<file path="src/rtl/hidden_wires_arbiter.sv">
// Round-robin arbiter sharing one hidden-wires side channel between NUM_REQ requesters.
// One transaction in flight, held on the channel until hw_ack or an optional timeout.
module hidden_wires_arbiter #(
  parameter int NUM_REQ = 4,
  parameter int TIMEOUT = 16,
  localparam int ID_W = $clog2(NUM_REQ)
) (
  input  logic                 clk,
  input  logic                 rst,
  input  logic [NUM_REQ-1:0]   req_valid,
  output logic [NUM_REQ-1:0]   req_ready,
  input  logic [NUM_REQ*64-1:0] req_address,
  input  logic [NUM_REQ*32-1:0] req_data,
  input  logic [NUM_REQ*64-1:0] req_data64,
  output logic [63:0]          hw_address,
  output logic [31:0]          hw_data,
  output logic [63:0]          hw_data64,
  output logic                 hw_enable,
  input  logic                 hw_ack,
  output logic [ID_W-1:0]      grant_id,
  output logic                 err_timeout,
  output logic [ID_W-1:0]      err_id,
  input  logic                 err_clear
);

  localparam int TW = (TIMEOUT > 0) ? $clog2(TIMEOUT + 1) : 1;
  localparam logic [TW-1:0] TIMER_LAST = TW'(TIMEOUT - 1);

  typedef enum logic {IDLE, BUSY} state_t;

  state_t            state_reg, state_next;
  logic [ID_W-1:0]   last_grant_reg;
  logic [TW-1:0]     timer_reg;
  logic [63:0]       hw_address_reg;
  logic [31:0]       hw_data_reg;
  logic [63:0]       hw_data64_reg;
  logic [ID_W-1:0]   grant_id_reg;
  logic              err_timeout_reg;
  logic [ID_W-1:0]   err_id_reg;

  logic [63:0]       addr_arr   [NUM_REQ];
  logic [31:0]       data_arr   [NUM_REQ];
  logic [63:0]       data64_arr [NUM_REQ];
  logic [ID_W-1:0]   winner;
  logic              any_valid;
  logic              transfer;
  logic              timeout_hit;
  logic              err_set;

  genvar gi;
  generate
    for (gi = 0; gi < NUM_REQ; gi++) begin : g_unpack
      assign addr_arr[gi]   = req_address[gi*64 +: 64];
      assign data_arr[gi]   = req_data[gi*32 +: 32];
      assign data64_arr[gi] = req_data64[gi*64 +: 64];
    end
  endgenerate

  // Walk offsets from farthest to nearest so the requester closest after last_grant wins.
  always_comb begin
    winner    = '0;
    any_valid = 1'b0;
    for (int k = NUM_REQ; k >= 1; k--) begin
      if (req_valid[(int'(last_grant_reg) + k) % NUM_REQ]) begin
        winner    = ID_W'((int'(last_grant_reg) + k) % NUM_REQ);
        any_valid = 1'b1;
      end
    end
  end

  always_comb begin
    req_ready = '0;
    if (state_reg == IDLE && any_valid)
      req_ready[winner] = 1'b1;
  end

  assign transfer    = (state_reg == IDLE) && any_valid;
  assign timeout_hit = (TIMEOUT != 0) && (timer_reg == TIMER_LAST);
  assign err_set     = (state_reg == BUSY) && !hw_ack && timeout_hit;

  always_ff @(posedge clk or posedge rst) begin
    if (rst)
      state_reg <= IDLE;
    else
      state_reg <= state_next;
  end

  always_comb begin
    state_next = state_reg;
    case (state_reg)
      IDLE: if (any_valid) state_next = BUSY;
      BUSY: if (hw_ack || timeout_hit) state_next = IDLE;
      default: state_next = IDLE;
    endcase
  end

  always_ff @(posedge clk or posedge rst) begin
    if (rst) begin
      last_grant_reg  <= ID_W'(NUM_REQ - 1);
      timer_reg       <= '0;
      hw_address_reg  <= '0;
      hw_data_reg     <= '0;
      hw_data64_reg   <= '0;
      grant_id_reg    <= '0;
      err_timeout_reg <= 1'b0;
      err_id_reg      <= '0;
    end else begin
      if (transfer) begin
        hw_address_reg <= addr_arr[winner];
        hw_data_reg    <= data_arr[winner];
        hw_data64_reg  <= data64_arr[winner];
        grant_id_reg   <= winner;
        last_grant_reg <= winner;
        timer_reg      <= '0;
      end else if (state_reg == BUSY && timer_reg != '1) begin
        timer_reg <= timer_reg + TW'(1);
      end

      // A clear in the same cycle as a new timeout wins; that error is dropped.
      if (err_clear) begin
        err_timeout_reg <= 1'b0;
        err_id_reg      <= '0;
      end else if (err_set && !err_timeout_reg) begin
        err_timeout_reg <= 1'b1;
        err_id_reg      <= grant_id_reg;
      end
    end
  end

  assign hw_address  = hw_address_reg;
  assign hw_data     = hw_data_reg;
  assign hw_data64   = hw_data64_reg;
  assign hw_enable   = (state_reg == BUSY);
  assign grant_id    = grant_id_reg;
  assign err_timeout = err_timeout_reg;
  assign err_id      = err_id_reg;

endmodule
</file>
<file path="config.mk">
export PLATFORM = asap7
export DESIGN_NAME = hidden_wires_arbiter
export DESIGN_NICKNAME = d
export VERILOG_FILES = /design/src/rtl/hidden_wires_arbiter.sv
export SDC_FILE = /design/constraint.sdc
export NUM_CORES = 1
export LEC_CHECK = 0
export BUFFER_PORTS_ARGS = -buffer_cell BUFx2_ASAP7_75t_R
export CORE_ASPECT_RATIO = 0.6
export CORE_MARGIN = 1.5
export CORE_UTILIZATION = 31
export CORNER = WC
export CTS_CLUSTER_SIZE = 20
export DETAILED_ROUTE_END_ITERATION = 12
export GPL_TIMING_DRIVEN = 0
export SLEW_MARGIN = 20
export SYNTH_ARGS = -nofsm -noshare
export SYNTH_HDL_FRONTEND = slang
export SYNTH_SLANG_ARGS = --single-unit
</file>
<file path="constraint.sdc">
# times in ps, capacitances in fF
create_clock -name clk -period 1800 [get_ports clk]
set_input_delay 360 -clock clk [delete_from_list [all_inputs] [get_ports clk]]
set_output_delay 360 -clock clk [all_outputs]
set_load 1 [all_outputs]
</file>
==> report_table.html, run 1 <==
<table>
<tr><th>Metric</th><th>Value</th></tr>
<tr><th colspan="2">STA</th></tr>
<tr><td>Unrepaired setup endpoints after global routing</td><td>false</td></tr>
<tr><td>Slew @ Worst Pin</td><td>188 ps</td></tr>
<tr><td>Period utilization</td><td>0.637</td></tr>
<tr><td>Worst slew margin relative to its limit</td><td>0.413</td></tr>
<tr><td>Min Tclk post-route</td><td>1147 ps</td></tr>
<tr><td>Final setup violating endpoints</td><td>0</td></tr>
<tr><td>Max Transition Viols Final</td><td>0</td></tr>
<tr><td>WHS</td><td>84.4 ps</td></tr>
<tr><td>Skew final</td><td>8.57 ps</td></tr>
<tr><td>Fin worst setup slack</td><td>653 ps</td></tr>
<tr><td>Total Neg Setup Slack</td><td>0 ps</td></tr>
<tr><td>Number of endpoints with negative hold slack in the final report</td><td>0</td></tr>
<tr><td>Fmax</td><td>872 MHz</td></tr>
<tr><th colspan="2">Synthesis</th></tr>
<tr><td>Synthesis-stage register bit count</td><td>173</td></tr>
<tr><td>Portion of the post-synthesis area used by sequential elements</td><td>0.338</td></tr>
<tr><td>Yosys cell types</td><td>29</td></tr>
<tr><td>Count of synthesis-stage warnings from yosys</td><td>1</td></tr>
<tr><td>Area of the mapped netlist</td><td>194 um^2</td></tr>
<tr><td>Gate count of the mapped netlist</td><td>approximately 1400</td></tr>
<tr><td>Mean area per synthesized cell</td><td>0.142 um^2</td></tr>
<tr><th colspan="2">Critical path</th></tr>
<tr><td>Required @ worst endpoint</td><td>1440 ps</td></tr>
<tr><td>Start point of the critical path</td><td>req_valid[0]</td></tr>
<tr><td>Kind of critical path</td><td>in2out</td></tr>
<tr><td>Length in cells of the worst reg-to-reg path</td><td>7</td></tr>
<tr><td>Endpoint arrival time on the critical path</td><td>787 ps</td></tr>
<tr><td>Worst-case register-to-register setup slack</td><td>1214 ps</td></tr>
<tr><td>Terminus of the critical flop-to-flop path</td><td>hw_address[53]</td></tr>
<tr><td>Category of the worst setup path launch point</td><td>primary input</td></tr>
<tr><td>Critical path peak fanout</td><td>10</td></tr>
<tr><td>FF-to-FF Start</td><td>last_grant_reg[1]</td></tr>
<tr><td>Kind of capture point of the worst setup path</td><td>output port</td></tr>
<tr><th colspan="2">Power and ir drop</th></tr>
<tr><td>Net Sw Power</td><td>0.309 mW</td></tr>
<tr><td>Combinational share of power</td><td>0.648</td></tr>
<tr><td>Peak supply drop</td><td>982 uV</td></tr>
<tr><td>Fraction of power consumed by sequential logic</td><td>0.225</td></tr>
<tr><td>Net Sw Frac</td><td>0.392</td></tr>
<tr><td>Internal cell power</td><td>~0.48 mW</td></tr>
<tr><td>P per Cell Area</td><td>2860 nW/um^2</td></tr>
<tr><td>Total power</td><td>just under 0.8 mW</td></tr>
<tr><td>Leak</td><td>between 2000 and 3000 nW</td></tr>
<tr><td>Clock power share</td><td>0.127</td></tr>
<tr><th colspan="2">Cells and area</th></tr>
<tr><td>Final Instance Area</td><td>275 um^2</td></tr>
<tr><td>Synth-to-layout area growth</td><td>41.9%</td></tr>
<tr><td>Share of the core filled with cells</td><td>0.446</td></tr>
<tr><td>Most used cells in the layout excluding fill and tap cells</td><td>941 x BUFx2, 323 x AND3x1, 173 x INVx1, 173 x DFFASRHQNx1, 173 x TIEHIx1</td></tr>
<tr><td>Proportion of layout cells with a drive suffix above 1</td><td>0.501</td></tr>
<tr><td>Commonest non-fill, non-tap cell in the layout</td><td>BUFx2</td></tr>
<tr><td>Number of nets in the final layout</td><td>3029</td></tr>
<tr><td>Layout Cells excl Fill</td><td>2572</td></tr>
<tr><td>Antenna Diode Count</td><td>0</td></tr>
<tr><th colspan="2">CTS</th></tr>
<tr><td>CTS Buffer Depth</td><td>2</td></tr>
<tr><td>Worst-skew pair later-pin latency</td><td>roughly 120 ps</td></tr>
<tr><td>TritonCTS clock tree</td><td>done</td></tr>
<tr><td>Post-cts repair resize count</td><td>0</td></tr>
<tr><td>Library cell used as clock root buffer</td><td>BUFx8</td></tr>
<tr><td>Clock Pin Slew Worst Setup and Hold Paths</td><td>roughly 21 ps</td></tr>
<tr><td>Post-CTS Repair Setup Buffers</td><td>0</td></tr>
<tr><td>Inserted Clock Buffers</td><td>17</td></tr>
<tr><td>Total clock sinks</td><td>173</td></tr>
<tr><td>Clock H-tree levels</td><td>4</td></tr>
<tr><td>Number of hold buffers added after CTS</td><td>0</td></tr>
<tr><th colspan="2">Global routing</th></tr>
<tr><td>Global-route usage over all layers</td><td>0.141</td></tr>
<tr><td>Maximum number of pins on one net before global-route repair</td><td>31</td></tr>
<tr><td>First-pass GRT wire length</td><td>13000 um</td></tr>
<tr><td>Total global routing overflow</td><td>0</td></tr>
<tr><td>Vias in the first global route</td><td>18900</td></tr>
<tr><th colspan="2">Die</th></tr>
<tr><td>Die area</td><td>790 um^2</td></tr>
<tr><td>Overall die height</td><td>22.4 um</td></tr>
<tr><td>Count of boundary I/O pins</td><td>about 820</td></tr>
<tr><td>CORE AREA</td><td>618 um^2</td></tr>
<tr><td>Initial Util</td><td>0.314</td></tr>
<tr><td>Number of rows created at floorplan</td><td>71</td></tr>
<tr><td>Die X-Extent</td><td>approximately 35 um</td></tr>
<tr><th colspan="2">Worst hold path</th></tr>
<tr><td>Hold/Removal Path Class</td><td>reg2reg</td></tr>
<tr><td>Startpoint of the most critical hold path</td><td>grant_id[1]</td></tr>
<tr><td>Count of cells along the worst hold path</td><td>1</td></tr>
<tr><td>Hold EP</td><td>grant_id[1]</td></tr>
<tr><th colspan="2">Place</th></tr>
<tr><td>Post-place instance area</td><td>268 um^2</td></tr>
<tr><td>RePlAce Congestion</td><td>approximately 0.67</td></tr>
<tr><td>Pre-CTS setup slack</td><td>around 660 ps</td></tr>
<tr><td>Placed insts</td><td>around 2500</td></tr>
<tr><td>DP HPWL</td><td>8270 um</td></tr>
<tr><td>Quantity of I/O buffers inserted on ports</td><td>816</td></tr>
<tr><th colspan="2">Detailed routing</th></tr>
<tr><td>First-pass DRT Iterations</td><td>6</td></tr>
<tr><td>Detailed-route via count</td><td>around 21000</td></tr>
<tr><td>Vias per cell</td><td>8.19</td></tr>
<tr><td>Initial detailed-routing violation count</td><td>approximately 750</td></tr>
<tr><td>Wire length reported by the detailed router</td><td>9740 um</td></tr>
<tr><td>Remaining routing DRC violations</td><td>0</td></tr>
<tr><td>WL per Instance</td><td>between 3 and 4 um</td></tr>
<tr><td>Number of nets with antenna violations after detailed routing</td><td>0</td></tr>
<tr><th colspan="2">Run</th></tr>
<tr><td>Maximum Capacitance Violations</td><td>0</td></tr>
<tr><th colspan="2">Run status</th></tr>
<tr><td>Status</td><td>finished, final reports clean</td></tr>
</table>
-- per-layer routing --
layer | GRT usage | part of all wire | wire length (um)
M7 | 0 | 0.00010 | 1
M6 | 0.00187 | 0.0014 | 14
M5 | 0.108 | 0.14 | 1350
M4 | 0.0906 | 0.17 | 1680
M3 | 0.221 | 0.37 | 3590
M2 | 0.293 | 0.32 | 3110
-- worst max path at each step --
stage / to / slack [ps] / cells after the start
floorplan: last_grant_reg[0] / 387 / 1
global placement: last_grant_reg[0] / -29 / 2
detailed placement: req_ready[3] / 656 / 9
CTS: req_ready[3] / 655 / 9
global route: req_ready[3] / 634 / 9
finish: req_ready[3] / 653 / 9
-- power groups by stage --
stage | sequential, mW | combinational, mW | clock [mW]
after floorplan | 0.178 | 0.358 | 0
after global placement | 0.181 | 0.502 | 0
after detailed placement | 0.179 | 0.507 | 0
after CTS | 0.177 | 0.509 | 0.102
after global routing | 0.179 | 0.531 | 0.105
final | 0.177 | 0.510 | 0.100
-- critical path, stage by stage --
cell     delay, ps
BUFx2           29
INVx1           18
OA211x2         62
AOI21x1         93
BUFx4f          73
BUFx2           62
OR3x1           36
INVx1           13
BUFx2           30
-- cell usage after synthesis, drive strengths merged --
cell type	instances	share of area
AND2	4	0.0018
AO21	165	0.074
DFFASRHQN	173	0.34
OA211	6	0.0036
OR5	1	0.00060
OAI22	1	0.00075
OA31	160	0.18
AO221	162	0.12
INV	175	0.040
BUF	165	0.076
NOR2	5	0.0026
XNOR2	1	0.00083
OA22	1	0.00075
OR2	3	0.0014
OR3	3	0.0014
NAND2	6	0.0030
AOI21	5	0.0030
OR4	3	0.0016
OA21	1	0.00053
OAI21	4	0.0024
AND3	323	0.15
TIEHI	1	0.00023
-- final cells by class --
cell class | count | area (um^2)
Buffer | 165 | 14.8
Clock buffer | 24 | 6.46
Clock inverter | 8 | 0.656
Fill cell | 3350 | 343
Inverter | 175 | 7.71
Multi-Input combinational cell | 854 | 106
Sequential cell | 173 | 65.6
Tap cell | 178 | 5.19
Tie cell | 173 | 7.57
Timing Repair Buffer | 822 | 61.4
-- kinds of logic (layout without fill, tap and decap cells) --
logic type             count (synthesis)  in the layout  synth area share
AO/OA/AOI/OAI                        505            505             0.387
AND/OR/NAND/NOR                      348            348             0.158
buffers and inverters                340           1194             0.116
flip-flops                           173            173             0.338
other                                  1            173          0.000225
XOR/XNOR                               1              1          0.000826
Note: power is estimated with default switching activity, not from simulation.
==> run 2: changes to the inputs <==
==> constraint.sdc (replaced) <==
# times in ps, capacitances in fF
create_clock -name clk -period 1156 [get_ports clk]
set_input_delay 231.2 -clock clk [delete_from_list [all_inputs] [get_ports clk]]
set_output_delay 231.2 -clock clk [all_outputs]
set_load 1 [all_outputs]
==> report_table.html, run 2 (synthesis results as in run 1) <==
<table>
<tr><th>Metric</th><th>Value</th></tr>
<tr><th colspan="2">CTS</th></tr>
<tr><td>Worst-skew pair later-pin latency</td><td>118 ps (was 119 ps)</td></tr>
<tr><td>Number of hold buffers added after CTS</td><td>0 (unchanged)</td></tr>
<tr><td>Post-CTS Repair Setup Buffers</td><td>0 (unchanged)</td></tr>
<tr><td>Total clock sinks</td><td>173 (unchanged)</td></tr>
<tr><td>Inserted Clock Buffers</td><td>17 (unchanged)</td></tr>
<tr><td>TritonCTS clock tree</td><td>done (unchanged)</td></tr>
<tr><td>Clock Pin Slew Worst Setup and Hold Paths</td><td>21 ps (about the same)</td></tr>
<tr><td>Post-cts repair resize count</td><td>0 (unchanged)</td></tr>
<tr><td>Clock H-tree levels</td><td>4 (unchanged)</td></tr>
<tr><td>CTS Buffer Depth</td><td>2 (unchanged)</td></tr>
<tr><td>Library cell used as clock root buffer</td><td>BUFx8 (unchanged)</td></tr>
<tr><th colspan="2">Critical path</th></tr>
<tr><td>Terminus of the critical flop-to-flop path</td><td>hw_address[42] (was hw_address[53])</td></tr>
<tr><td>Length in cells of the worst reg-to-reg path</td><td>7 (unchanged)</td></tr>
<tr><td>Kind of critical path</td><td>reg2out (was in2out)</td></tr>
<tr><td>Required @ worst endpoint</td><td>925 ps (was 1440 ps)</td></tr>
<tr><td>FF-to-FF Start</td><td>last_grant_reg[1] (unchanged)</td></tr>
<tr><td>Category of the worst setup path launch point</td><td>register (was primary input)</td></tr>
<tr><td>Worst-case register-to-register setup slack</td><td>556 ps (was 1214 ps)</td></tr>
<tr><td>Critical path peak fanout</td><td>10 (unchanged)</td></tr>
<tr><td>Kind of capture point of the worst setup path</td><td>output port (unchanged)</td></tr>
<tr><td>Endpoint arrival time on the critical path</td><td>655 ps (was 787 ps)</td></tr>
<tr><th colspan="2">Cells and area</th></tr>
<tr><td>Synth-to-layout area growth</td><td>41.7% (was 41.9%)</td></tr>
<tr><td>Antenna Diode Count</td><td>0 (unchanged)</td></tr>
<tr><td>Proportion of layout cells with a drive suffix above 1</td><td>0.500 (was 0.501)</td></tr>
<tr><td>Share of the core filled with cells</td><td>0.445 (was 0.446)</td></tr>
<tr><td>Layout Cells excl Fill</td><td>2570 (was 2572)</td></tr>
<tr><td>Most used cells in the layout excluding fill and tap cells</td><td>942 x BUFx2, 323 x AND3x1, 173 x INVx1, 173 x DFFASRHQNx1, 173 x TIEHIx1 (was 941 x BUFx2, 323 x AND3x1, 173 x INVx1, 173 x DFFASRHQNx1, 173 x TIEHIx1)</td></tr>
<tr><td>Commonest non-fill, non-tap cell in the layout</td><td>BUFx2 (unchanged)</td></tr>
<tr><td>Number of nets in the final layout</td><td>3027 (was 3029)</td></tr>
<tr><th colspan="2">Detailed routing</th></tr>
<tr><td>WL per Instance</td><td>3.89 um (was 3.79 um)</td></tr>
<tr><td>Detailed-route via count</td><td>21200 (was 21100)</td></tr>
<tr><td>First-pass DRT Iterations</td><td>5 (was 6)</td></tr>
<tr><td>Initial detailed-routing violation count</td><td>792 (was 748)</td></tr>
<tr><td>Number of nets with antenna violations after detailed routing</td><td>0 (unchanged)</td></tr>
<tr><td>Wire length reported by the detailed router</td><td>10000 um (was 9740 um)</td></tr>
<tr><td>Remaining routing DRC violations</td><td>0 (unchanged)</td></tr>
<tr><td>Vias per cell</td><td>8.23 (was 8.19)</td></tr>
<tr><th colspan="2">Place</th></tr>
<tr><td>RePlAce Congestion</td><td>0.693 (was 0.669)</td></tr>
<tr><td>Quantity of I/O buffers inserted on ports</td><td>816 (unchanged)</td></tr>
<tr><td>Placed insts</td><td>2538 (was 2540)</td></tr>
<tr><td>DP HPWL</td><td>8440 um (was 8270 um)</td></tr>
<tr><th colspan="2">STA</th></tr>
<tr><td>Worst slew margin relative to its limit</td><td>0.432 (was 0.413)</td></tr>
<tr><td>Skew final</td><td>8.74 ps (was 8.57 ps)</td></tr>
<tr><td>Number of endpoints with negative hold slack in the final report</td><td>0 (unchanged)</td></tr>
<tr><td>Unrepaired setup endpoints after global routing</td><td>false (unchanged)</td></tr>
<tr><td>Min Tclk post-route</td><td>around 900 ps</td></tr>
<tr><td>Slew @ Worst Pin</td><td>182 ps (was 188 ps)</td></tr>
<tr><td>Max Transition Viols Final</td><td>0 (unchanged)</td></tr>
<tr><td>Fmax</td><td>between 1000 and 1500 MHz</td></tr>
<tr><td>Period utilization</td><td>0.767</td></tr>
<tr><td>Final setup violating endpoints</td><td>0 (unchanged)</td></tr>
<tr><td>Total Neg Setup Slack</td><td>0 ps (unchanged)</td></tr>
<tr><th colspan="2">Worst hold path</th></tr>
<tr><td>Count of cells along the worst hold path</td><td>1 (unchanged)</td></tr>
<tr><td>Hold EP</td><td>grant_id[1] (unchanged)</td></tr>
<tr><td>Hold/Removal Path Class</td><td>reg2reg (unchanged)</td></tr>
<tr><td>Startpoint of the most critical hold path</td><td>grant_id[1] (unchanged)</td></tr>
<tr><th colspan="2">Global routing</th></tr>
<tr><td>Vias in the first global route</td><td>18700 (was 18900)</td></tr>
<tr><td>First-pass GRT wire length</td><td>13300 um (was 13000 um)</td></tr>
<tr><td>Maximum number of pins on one net before global-route repair</td><td>43 (was 31)</td></tr>
<tr><td>Total global routing overflow</td><td>0 (unchanged)</td></tr>
<tr><td>Global-route usage over all layers</td><td>0.145 (was 0.141)</td></tr>
<tr><th colspan="2">Run</th></tr>
<tr><td>Maximum Capacitance Violations</td><td>0 (unchanged)</td></tr>
<tr><th colspan="2">Power and ir drop</th></tr>
<tr><td>Leak</td><td>2660 nW (about the same)</td></tr>
<tr><td>Peak supply drop</td><td>1630 uV (was 982 uV)</td></tr>
<tr><td>P per Cell Area</td><td>4480 nW/um^2 (was 2860 nW/um^2)</td></tr>
<tr><th colspan="2">Die</th></tr>
<tr><td>CORE AREA</td><td>618 um^2 (unchanged)</td></tr>
<tr><td>Number of rows created at floorplan</td><td>71 (unchanged)</td></tr>
<tr><td>Die area</td><td>790 um^2 (unchanged)</td></tr>
<tr><td>Overall die height</td><td>22.4 um (unchanged)</td></tr>
<tr><td>Initial Util</td><td>0.314 (unchanged)</td></tr>
<tr><td>Die X-Extent</td><td>35.3 um (unchanged)</td></tr>
<tr><td>Count of boundary I/O pins</td><td>818 (unchanged)</td></tr>
<tr><th colspan="2">Run status</th></tr>
<tr><td>Status</td><td>finished, final reports clean (unchanged)</td></tr>
</table>
run 2: cell count changes in the layout (fill, tap and decap cells not counted), moves of 2 or more:
cell	change
BUFx24	+2
INVx4	-5
BUFx10	+3
BUFx16f	-4
INVx5	+2
BUFx8	-3
run 2: final cells by class:
| class | count | area [um^2] |
|---|---|---|
| plain buffers | 165 | 14.8 |
| repair buffers | 820 | 61.0 |
| fillers | 3222 | 343 |
| clock buffers | 25 | 6.62 |
| clock inverters | 7 | 0.583 |
| inverters | 175 | 7.74 |
| multi-input cells | 854 | 106 |
| tie cells | 173 | 7.57 |
| flip-flops and latches | 173 | 65.6 |
| well taps | 178 | 5.19 |
run 2: worst max-delay path by stage:
stage	startpoint	endpoint	slack [ps]
after global routing	last_grant_reg[1]	req_ready[0]	236
after global placement	rst	last_grant_reg[1]	133
after detailed placement	req_valid[2]	req_ready[0]	264
final	last_grant_reg[1]	req_ready[0]	270
after floorplan	rst	last_grant_reg[0]	397
after CTS	last_grant_reg[1]	req_ready[0]	259
run 2: power by group:
part | switching (mW) | total [mW] | leakage, nW | internal (mW)
combinational | 0.401 | 0.797 | 2060 | 0.393
clock | 0.0626 | 0.160 | 151 | 0.0969
sequential | 0.0219 | 0.276 | 441 | 0.253
run 2: critical path: stages (launching register included):
cell	delay [ps]
DFFASRHQNx1	127
INVx2	38
AO221x1	59
AOI21x1	90
BUFx4f	73
BUFx2	60
AND3x1	46
BUFx2	31
run 2: layer usage:
layer  wire length [um]  part of all wire  track usage  vias up
M1                    -                 -            -     6955
M2                 3380              0.34        0.317    11000
M3                 3640              0.36        0.220     2337
M4                 1610              0.16       0.0815      810
M5                 1350              0.13        0.108       10
M6                   25            0.0025      0.00304        8
M7                    0                 0            0        -
run 2: per-stage QoR:
stage | setup WS [ps] | hold WS, ps | power (mW) | instance area, um^2
3_5_place_dp | 264 | 82.6 | 1.07 | 268
3_3_place_gp | 133 | 82.6 | 1.06 | 266
4_1_cts | 259 | 82.5 | 1.23 | 275
5_1_grt | 236 | 84.1 | 1.27 | 275
2_1_floorplan | 397 | 79.2 | 0.834 | 202
6_report | 270 | 81.6 | 1.23 | 275
